### src/rtl/ro_stress_bank.sv
// Bank-sequenced RO stress array: start-latched config drives timed ON/OFF bursts with optional per-bank ramp.
// Outputs registered, one-cycle start-to-enable latency; no backpressure (start ignored while busy, stop always wins).

module ro_fanout (
    input  logic R_in,
    output logic R_out
);
    (* keep = "true", s = "true" *) logic q_out;

    assign q_out = ~R_in;
    assign R_out = ~q_out;
endmodule

module ro_stress_bank #(
    parameter int NUM_BANKS = 8,
    parameter int BANK_SIZE = 16,
    parameter int CNT_W     = 16
) (
    input  logic                           clock,
    input  logic                           reset,
    input  logic                           start,
    input  logic                           stop,
    input  logic [NUM_BANKS-1:0]           bank_mask,
    input  logic                           ramp_en,
    input  logic [CNT_W-1:0]               on_cycles,
    input  logic [CNT_W-1:0]               off_cycles,
    input  logic [CNT_W-1:0]               burst_count,
    output logic                           busy,
    output logic                           done,
    output logic [NUM_BANKS-1:0]           active_banks,
    output logic [CNT_W-1:0]               bursts_done,
    output logic [NUM_BANKS*BANK_SIZE-1:0] wire_inj
);
    localparam logic [1:0] S_IDLE = 2'd0;
    localparam logic [1:0] S_RAMP = 2'd1;
    localparam logic [1:0] S_ON   = 2'd2;
    localparam logic [1:0] S_OFF  = 2'd3;

    logic [1:0]           r_state;
    logic                 r_busy;
    logic                 r_done;
    logic [NUM_BANKS-1:0] r_active;
    logic [CNT_W-1:0]     r_bursts_done;
    logic [NUM_BANKS-1:0] r_mask;
    logic                 r_ramp;
    logic [CNT_W-1:0]     r_on_m1;
    logic [CNT_W-1:0]     r_off_m1;
    logic [CNT_W-1:0]     r_burst;
    logic [CNT_W-1:0]     r_cnt;

    logic [CNT_W-1:0]     w_on_in_m1;
    logic [CNT_W-1:0]     w_off_in_m1;
    logic [NUM_BANKS-1:0] w_in_low;
    logic [NUM_BANKS-1:0] w_mask_low;
    logic [NUM_BANKS-1:0] w_rem;
    logic [NUM_BANKS-1:0] w_rem_low;
    logic [CNT_W-1:0]     w_bursts_nx;
    logic [CNT_W-1:0]     w_cnt_m1;

    // Phase counters hold length-1 so a programmed 0 behaves as a single cycle.
    assign w_on_in_m1  = (on_cycles  == '0) ? '0 : on_cycles  - CNT_W'(1);
    assign w_off_in_m1 = (off_cycles == '0) ? '0 : off_cycles - CNT_W'(1);

    // x & -x isolates the lowest set bit: the next bank to bring up during ramp.
    assign w_in_low    = bank_mask & (~bank_mask + NUM_BANKS'(1));
    assign w_mask_low  = r_mask & (~r_mask + NUM_BANKS'(1));
    assign w_rem       = r_mask & ~r_active;
    assign w_rem_low   = w_rem & (~w_rem + NUM_BANKS'(1));
    assign w_bursts_nx = r_bursts_done + CNT_W'(1);
    assign w_cnt_m1    = r_cnt - CNT_W'(1);

    always_ff @(posedge clock) begin
        if (reset) begin
            r_state       <= S_IDLE;
            r_busy        <= 1'b0;
            r_done        <= 1'b0;
            r_active      <= '0;
            r_bursts_done <= '0;
            r_mask        <= '0;
            r_ramp        <= 1'b0;
            r_on_m1       <= '0;
            r_off_m1      <= '0;
            r_burst       <= '0;
            r_cnt         <= '0;
        end else begin
            r_done <= 1'b0;
            case (r_state)
                S_IDLE: begin
                    if (start && !stop) begin
                        r_mask        <= bank_mask;
                        r_ramp        <= ramp_en;
                        r_on_m1       <= w_on_in_m1;
                        r_off_m1      <= w_off_in_m1;
                        r_burst       <= burst_count;
                        r_bursts_done <= '0;
                        if (bank_mask == '0) begin
                            r_done <= 1'b1;
                        end else if (ramp_en) begin
                            r_state  <= S_RAMP;
                            r_busy   <= 1'b1;
                            r_active <= w_in_low;
                        end else begin
                            r_state  <= S_ON;
                            r_busy   <= 1'b1;
                            r_active <= bank_mask;
                            r_cnt    <= w_on_in_m1;
                        end
                    end
                end
                S_RAMP: begin
                    if (r_active == r_mask) begin
                        r_state <= S_ON;
                        r_cnt   <= r_on_m1;
                    end else begin
                        r_active <= r_active | w_rem_low;
                    end
                end
                S_ON: begin
                    if (r_cnt == '0) begin
                        r_state  <= S_OFF;
                        r_active <= '0;
                        r_cnt    <= r_off_m1;
                    end else begin
                        r_cnt <= w_cnt_m1;
                    end
                end
                S_OFF: begin
                    if (r_cnt == '0) begin
                        r_bursts_done <= w_bursts_nx;
                        if (r_burst != '0 && w_bursts_nx == r_burst) begin
                            r_state <= S_IDLE;
                            r_busy  <= 1'b0;
                            r_done  <= 1'b1;
                        end else if (r_ramp) begin
                            r_state  <= S_RAMP;
                            r_active <= w_mask_low;
                        end else begin
                            r_state  <= S_ON;
                            r_active <= r_mask;
                            r_cnt    <= r_on_m1;
                        end
                    end else begin
                        r_cnt <= w_cnt_m1;
                    end
                end
                default: begin
                    r_state  <= S_IDLE;
                    r_busy   <= 1'b0;
                    r_active <= '0;
                end
            endcase

            // Abort overrides whatever the phase logic scheduled, including a pending burst increment.
            if (r_state != S_IDLE && stop) begin
                r_state       <= S_IDLE;
                r_busy        <= 1'b0;
                r_active      <= '0;
                r_done        <= 1'b1;
                r_bursts_done <= r_bursts_done;
            end
        end
    end

    assign busy         = r_busy;
    assign done         = r_done;
    assign active_banks = r_active;
    assign bursts_done  = r_bursts_done;

    for (genvar b = 0; b < NUM_BANKS; b++) begin : g_bank
        for (genvar k = 0; k < BANK_SIZE; k++) begin : g_cell
            ro_fanout u_ro (
                .R_in  (r_active[b]),
                .R_out (wire_inj[b*BANK_SIZE + k])
            );
        end
    end
endmodule
### config.mk
export PLATFORM = ihp-sg13g2
export DESIGN_NAME = ro_stress_bank
export DESIGN_NICKNAME = d
export VERILOG_FILES = /design/src/rtl/ro_stress_bank.sv
export SDC_FILE = /design/constraint.sdc
export NUM_CORES = 1
export LEC_CHECK = 0
export ABC_AREA = 1
export BUFFER_PORTS_ARGS = -buffer_cell sg13g2_buf_2
export CORE_MARGIN = 17
export CORE_UTILIZATION = 60
export CTS_CLUSTER_SIZE = 4
export DETAILED_ROUTE_END_ITERATION = 16
export GPL_TIMING_DRIVEN = 0
export PLACE_DENSITY = 0.89
export SETUP_SLACK_MARGIN = 0.4
export SLEW_MARGIN = 5
export SYNTH_ARGS = -nofsm -noshare
export SYNTH_HDL_FRONTEND = slang
export SYNTH_SLANG_ARGS = --single-unit
### constraint.sdc
create_clock -name clock -period 3.5 [get_ports clock]
set_input_delay 0.35 -clock clock [delete_from_list [all_inputs] [get_ports clock]]
set_output_delay 0.35 -clock clock [all_outputs]
set_load 0.1 [all_outputs]
After elaboration in Yosys (flattened, before gate mapping)
Index checks and enable logic that the tools add are counted.
{"block": "totals", "wordCells": 114, "out_inout_bits": 154, "register_bits": 101, "in_bits": 61}
{"block": "op_classes", "n_bitwise": 18, "n_addsub": 7, "eq_ne": 16, "n_reduce_logical": 19, "mux": 43}
{"op": "$mux W16", "count": 12}
{"op": "$mux W8", "count": 8}
{"op": "$pmux W16 S4", "count": 1}
{"op": "$logic_not A16 Y1", "count": 3}
{"op": "$sub A16 B1 Y16 const B", "count": 3}
{"op": "$and A8 B8 Y8", "count": 4}
{"op": "$not A8 Y8", "count": 4}
{"op": "$pmux W16 S2", "count": 1}
{"op": "$pmux W8 S4", "count": 1}
{"op": "$add A8 B1 Y8 const B", "count": 3}
{"op": "$ne A2 B2 Y1 const B", "count": 9}
{"op": "$add A16 B1 Y16 const B", "count": 1}
{"op": "$eq A16 B16 Y1", "count": 1}
{"op": "$mux W2", "count": 8}
{"op": "$reduce_bool A16 Y1", "count": 1}
{"op": "$reduce_and A6 Y1", "count": 2}
{"op": "$reduce_and A5 Y1", "count": 2}
{"op": "$mux W1", "count": 9}
{"op": "$not A1 Y1", "count": 9}
{"op": "$eq A8 B8 Y1", "count": 1}
{"op": "$logic_not A8 Y1", "count": 1}
{"op": "$or A8 B8 Y8", "count": 1}
{"op": "$pmux W2 S4", "count": 1}
{"op": "$ne A3 B3 Y1 const B", "count": 2}
{"op": "10 further kinds", "count": 15}

Depth between registers and ports, before layout
Gate-level depths: netlist of the first run.
{"block": "logic_depth", "word_depth": 8, "ltp_mapped": 21, "ltp_nobuf": 19}

Cells and area by module
Synthesis of the first run repeated with hierarchy kept, for this count alone.
{"block": "hier_totals", "hier_cells": 1170, "area_unflattened_um2": 13863.6}
{"module": "ro_stress_bank", "seq_area_each_um2": 4947.9, "area_per_inst_um2": 12005.6, "cells_per_inst": 914, "instances": 1}
{"module": "ro_fanout", "seq_area_each_um2": 0.0, "area_per_inst_um2": 14.5, "cells_per_inst": 2, "instances": 128}

Worst setup path before layout of the first run
No wires, ideal clock.
{"block": "synth_path", "path_kind": "register -> register", "startpoint": "reg r_bursts_done[0], in the netlist bursts_done[0]", "endpoint": "reg r_cnt[12]", "stages_incl_launch_ff": 16, "t_arrival_ns": 2.274, "period_less_slack_ns": 2.392, "slack_ns": 1.108, "cell_sequence": "dfrbpq_1 buf_2 nand2_1 nor3_2 nand4_1 nor3_2 nand4_1 nor3_2 xnor2_1 xnor2_1 nand4_1 buf_4 nand2_2 buf_8 nand2_1 nor2b_1"}
{"block": "synth_via", "elab_chain_cells": 5}
{"item": "start, declared", "line_no": "43", "rtl": "logic [CNT_W-1:0] r_bursts_done;"}
{"item": "start signal, assigned", "line_no": "129", "rtl": "r_bursts_done <= w_bursts_nx;"}
{"item": "start signal, assigned", "line_no": "159", "rtl": "r_bursts_done <= r_bursts_done;"}
{"item": "$add A16 B1 Y16", "line_no": "69", "rtl": "assign w_bursts_nx = r_bursts_done + CNT_W'(1);"}
{"item": "$eq A16 B16 Y1", "line_no": "130", "rtl": "if (r_burst != '0 && w_bursts_nx == r_burst) begin"}
{"item": "$logic_and A1 B1 Y1", "line_no": "130"}
{"item": "$ne A3 B3 Y1 (no source line)"}
{"item": "$reduce_and A6 Y1 (no source line)"}
{"item": "end signal, assigned", "line_no": "124", "rtl": "r_cnt <= w_cnt_m1;"}
{"item": "end signal, assigned", "line_no": "140", "rtl": "r_cnt <= r_on_m1;"}
{"item": "end signal, assigned", "line_no": "143", "rtl": "r_cnt <= w_cnt_m1;"}
{"item": "end, declared", "line_no": "49", "rtl": "logic [CNT_W-1:0] r_cnt;"}
No other way between the ends.
A chain may end at the register's enable or synchronous reset.

Worst setup path in the final report of the first run
{"block": "layout_path", "startpoint": "reg r_cnt[0]", "endpoint": "reg r_cnt[4]"}
{"block": "layout_via", "elab_chain_cells": 3}
{"item": "start signal, assigned", "line_no": "106", "rtl": "r_cnt <= w_on_in_m1;"}
{"item": "start signal, assigned", "line_no": "113", "rtl": "r_cnt <= r_on_m1;"}
{"item": "start signal, assigned", "line_no": "122", "rtl": "r_cnt <= r_off_m1;"}
{"item": "$sub A16 B1 Y16 or $logic_not A16 Y1 (tied branches)", "line_no": "70, 119, 128"}
{"item": "$mux W16, or another cell as far along", "line_no": "128", "rtl": "if (r_cnt == '0) begin"}
{"item": "$pmux W16 S4 or $reduce_and A6 Y1 (tied branches)"}
Parallel ways exist; a longest one is shown, timed or not.

==> results of run 1 <==
-- worst reg2reg max path, delay by kind of cell (launching register included) --
kind	cells	stage delay (ns)
buf+inv	7	0.91
simple gates	18	1.74
flops	1	0.20
-- what timing repair did --
action	CTS	global route
setup endpoints to repair	0	24
setup buffers	0	15
resized for setup	0	5
-- flip-flops by register name, indices dropped and copies added, names as in the netlist --
register,count
active_banks,8
done,1
r_state,2
r_mask,8
r_on_m1,16
busy,1
r_cnt,16
bursts_done,16
r_burst,16
r_ramp,1
r_off_m1,16
-- routing by layer --
metal / vias up / part of all wire / track usage
Metal4: 4 / 0.086 / 0.00804
Metal1: 4148 / - / -
Metal3: 473 / 0.45 / 0.222
Metal2: 3668 / 0.47 / 0.352
Metal5: - / 0.00068 / 0
-- worst max path at each step --
stage | endpoint | slack, ns
CTS | active_banks[7] | 0.42
finish | r_cnt[4] | 0.53
floorplan | r_cnt[12] | 1.11
global placement | r_cnt[13] | 0.99
detailed placement | active_banks[7] | 0.48
global route | r_cnt[4] | 0.33
-- final cells by class --
cell class | instances | area [sq um] | share of cell area
Buffer | 189 | 1460 | 0.0854
Clock buffer | 17 | 749 | 0.0437
Clock inverter | 11 | 59.9 | 0.00349
Inverter | 96 | 523 | 0.0305
Multi-Input combinational cell | 676 | 6110 | 0.356
Sequential cell | 101 | 4950 | 0.288
Tie cell | 101 | 733 | 0.0427
Timing Repair Buffer | 298 | 2560 | 0.149
-- report_power, final --
| part | switching, mW | total, mW | internal, mW |
|---|---|---|---|
| clock network | 0.370 | 1.06 | 0.694 |
| logic | 4.06 | 5.38 | 1.32 |
| registers | 0.111 | 2.06 | 1.94 |
| total | 4.54 | 8.50 | 3.96 |
-- cells in the final DEF, fill, tap and decap left out, types with 6 or more instances in the layout --
master	n
buf_4	7
a21oi_1	99
a22oi_1	7
tiehi	101
nor2_2	9
buf_2	226
inv_1	107
nand2b_1	21
xnor2_1	30
nand3_1	95
nor3_1	23
nand4_1	11
nor2b_1	49
nor3_2	11
a221oi_1	6
nand2_1	166
buf_1	252
buf_16	16
dfrbpq_1	101
nor2_1	52
o21ai_1	76
nand2_2	7
==> metrics.txt, run 1 <==
outcome complete, but fails checks; failing checks fanout limit; antenna violations before repair 0; core area 21100 sq um; r2r setup slk 0.53 ns; WHS 0.251 ns; Bufs and invs on worst path 7; vias in the first global route roughly 8000; Worst setup startpoint r_cnt[0]; Yosys warnings 1; Reg2Reg Depth 25; Hold Startpoint bank_mask[3]; Hold Crit Depth 3; CP arrival 3.15 ns; Final WS setup 0.531 ns; share of layout cells above drive strength 1 0.187; die footprint between 30000 and 40000 sq um; worst hold path endpoint r_mask[3]; # diodes 0; Largest delay share family, worst path simple AND/OR/NAND/NOR gates; design area 17200 sq um; Post-Synthesis Cells about 1100; Mapped Area 13000 sq um; Slew Viols, Final 0; Tmin final 2.97 ns; RSZ-0062 raised after global routing true; total track usage 0.142; Final ANT Viol Nets 0; Syn-to-layout area delta 31.5%; # IOs 215; Max VDD drop 8580 uV; Worst path depth 25; Final Util 0.813; routed len/inst 23.7 um; CTS max path bufs 2; Rows 38; Filler Cells Inserted between 900 and 1000; reg2reg start r_cnt[0]; total number of vias 8293; fmax 337 MHz; largest net degree at the start of global routing 17; vias per cell around 5.6; total power around 8.5 mW; Hold Buf Count CTS 0; pwr/cell area 495 nW/um^2; Crit-path slowest cell dfrbpq_1; DR iter-0 viols between 800 and 900; clock-pin slew on the worst setup and hold paths 0.03 ns; Placement Setup Slack 0.482 ns; Fin Setup TNS 0 ns; Pleak 363 nW; worst rel slew slack 0.872; first-pass GRT wire length ~54000 um; Hold Path Class input pin to flop; CTS Sinks roughly 100; initial cell density of the core 0.618; Num CTS Buffers 17; Residual DRC 0; DP HPWL 28100 um; Worst Setup Start Kind flop; Fin. Hold Viols 0; Metal2 WL between 15000 and 20000 um; Metal4 WL 3040 um; non-filler instance count after layout 1489; Post-Syn Area per Cell 12.3 sq um; # placed instances 1446; Clk Latency, worst-skew pair 0.30 ns; CP Capture Type flop; Chip Height 181 um; area post-placement approximately 16000 sq um; H-tree depth 4; R2R Path End r_cnt[4]; Worst Max-Slew Pin Slew 0.321 ns; final wirelength around 35000 um; max_cap viols 0; DRT Pass-1 Iters 5; CTS tree built; gpl congestion between 0.5 and 0.6; tap cells 0; GRT overflow 0; required time of the worst setup path 3.68 ns; die width around 180 um; CP Max Fanout 8; CTS root buffer buf_8; CP Class flop to flop; Tcrit/Tclk final 0.848; max-fanout violation count 1; Final setup violation count 0; worst stage delay on the critical path 0.20 ns; port bufs 212; Layout Nets 1541; Max Clock Skew 0.00512 ns; Routed Metal3 length 15800 um
Note: power is estimated with default switching activity, not from simulation.
==> run 2, diff against run 1 <==
CORE_UTILIZATION = 50   (was 60)
PLACE_DENSITY = 0.78   (was 0.89)
clock period = 2.5 ns   (was 3.5 ns; I/O delays follow)
==> metrics.txt, run 2 (synthesis results as in run 1) <==
CP Capture Type flop; Final WS setup -0.429 ns; reg2reg start r_cnt[1]; Tmin final 2.93 ns; CP Class flop to flop; fmax 341 MHz; vias in the first global route 8793; # IOs about 220; H-tree depth 4; largest net degree at the start of global routing 17; outcome complete, but fails checks; clock-pin slew on the worst setup and hold paths 0.03 ns; die footprint ~38000 sq um; worst stage delay on the critical path between 0.2 and 0.25 ns; CP arrival ~3.1 ns; Hold Startpoint bank_mask[3]; CTS Sinks 101; # diodes 0; Worst Setup Start Kind flop; required time of the worst setup path around 2.7 ns; Final setup violation count 29; CP Max Fanout 3; final wirelength 47900 um; worst rel slew slack 0.848; RSZ-0062 raised after global routing true; max-fanout violation count 1; CTS root buffer buf_8; Rows 42; pwr/cell area 725 nW/um^2; total number of vias 9884; total track usage 0.139; Fin Setup TNS -5.08 ns; Residual DRC 0; Clk Latency, worst-skew pair 0.31 ns; share of layout cells above drive strength 1 0.269; Tcrit/Tclk final 1.17; Hold Buf Count CTS 0; first-pass GRT wire length ~60000 um; Worst Max-Slew Pin Slew between 0.3 and 0.4 ns; DR iter-0 viols 955; Worst setup startpoint r_cnt[1]; Crit-path slowest cell dfrbpq_2; die width ~200 um; Hold Path Class input pin to flop; Final Util 0.794; port bufs 212; Max VDD drop approximately 16000 uV; CTS max path bufs 2; tap cells 0; Max Clock Skew 0.00944 ns; core area 25500 sq um; vias per cell 5.84; Pleak 523 nW; Final ANT Viol Nets 0; Slew Viols, Final 0; most frequent cells in the layout buf_1, buf_2, nand2_1, inv_1, tiehi; Fin. Hold Viols 0; DP HPWL between 20000 and 30000 um; Chip Height 196 um; DRT Pass-1 Iters 5; max_cap viols 0; routed len/inst 28.3 um; Crit path top cell by count buf_2; GRT overflow 0; CTS tree built; Syn-to-layout area delta 55.4%; Num CTS Buffers 17; initial cell density of the core 0.511; # placed instances 1449; Placement Setup Slack -0.466 ns; gpl congestion 0.654; Layout Nets 1742; commonest non-fill, non-tap cell in the layout buf_1; failing checks fanout limit, setup timing; non-filler instance count after layout between 1500 and 2000; antenna violations before repair 0
==> run 2: worst max-delay path: cells and delay by family, from the launching register on <==
kind                   cells  cell delay, ns
buffers and inverters     24            1.75
AND/OR/NAND/NOR            9            0.78
flip-flops                 1            0.21
XOR/XNOR                   1            0.06
==> run 2: cell type report <==
type                       instances  area, sq um
multi-input combinational        676         6430
fill                             998         5250
timing repair buffer             499         5160
sequential                       101         4960
buffer                           189         1630
clock buffer                      20          771
tie                              101          733
inverter                          96          537
clock inverter                    11         59.9
==> run 2: metrics by stage <==
step	total power, mW	hold slack (ns)	cell area, sq um
3_5_place_dp	10.3	0.298	16300
6_report	14.7	0.162	20300
5_1_grt	15.1	0.144	20300
4_1_cts	12.8	0.142	18700
3_3_place_gp	10.0	0.294	15700
2_1_floorplan	8.67	0.277	13800
==> run 2: where the power goes <==
group | internal [mW] | switching, mW | total, mW
logic | 3.57 | 6.67 | 10.2
clock network | 0.986 | 0.554 | 1.54
registers | 2.73 | 0.191 | 2.92
==> run 2: per-layer routing <==
| metal | vias up | wire [um] | track usage |
|---|---|---|---|
| Metal1 | 4543 | - | - |
| Metal2 | 4391 | 20300 | 0.328 |
| Metal3 | 922 | 19700 | 0.212 |
| Metal4 | 28 | 7720 | 0.0325 |
| Metal5 | - | 218 | 0 |
==> run 2: path summary, 6_finish.rpt <==
| path | endpoint | slack, ns | cells past startpoint |
|---|---|---|---|
| setup / recovery | r_cnt[4] | -0.43 | 34 |
| hold / removal | r_mask[3] | 0.16 | 3 |
| setup reg to reg | r_cnt[4] | -0.43 | 34 |
| hold reg to reg | r_off_m1[6] | 0.31 | 2 |
==> run 2: repair_timing <==
action                                  4_1_cts  5_1_grt
endpoints found under the setup margin       62       68
setup buffers                               160       53
resized for setup                            66      186
pin swaps                                    34       46
gates cloned                                  0        0
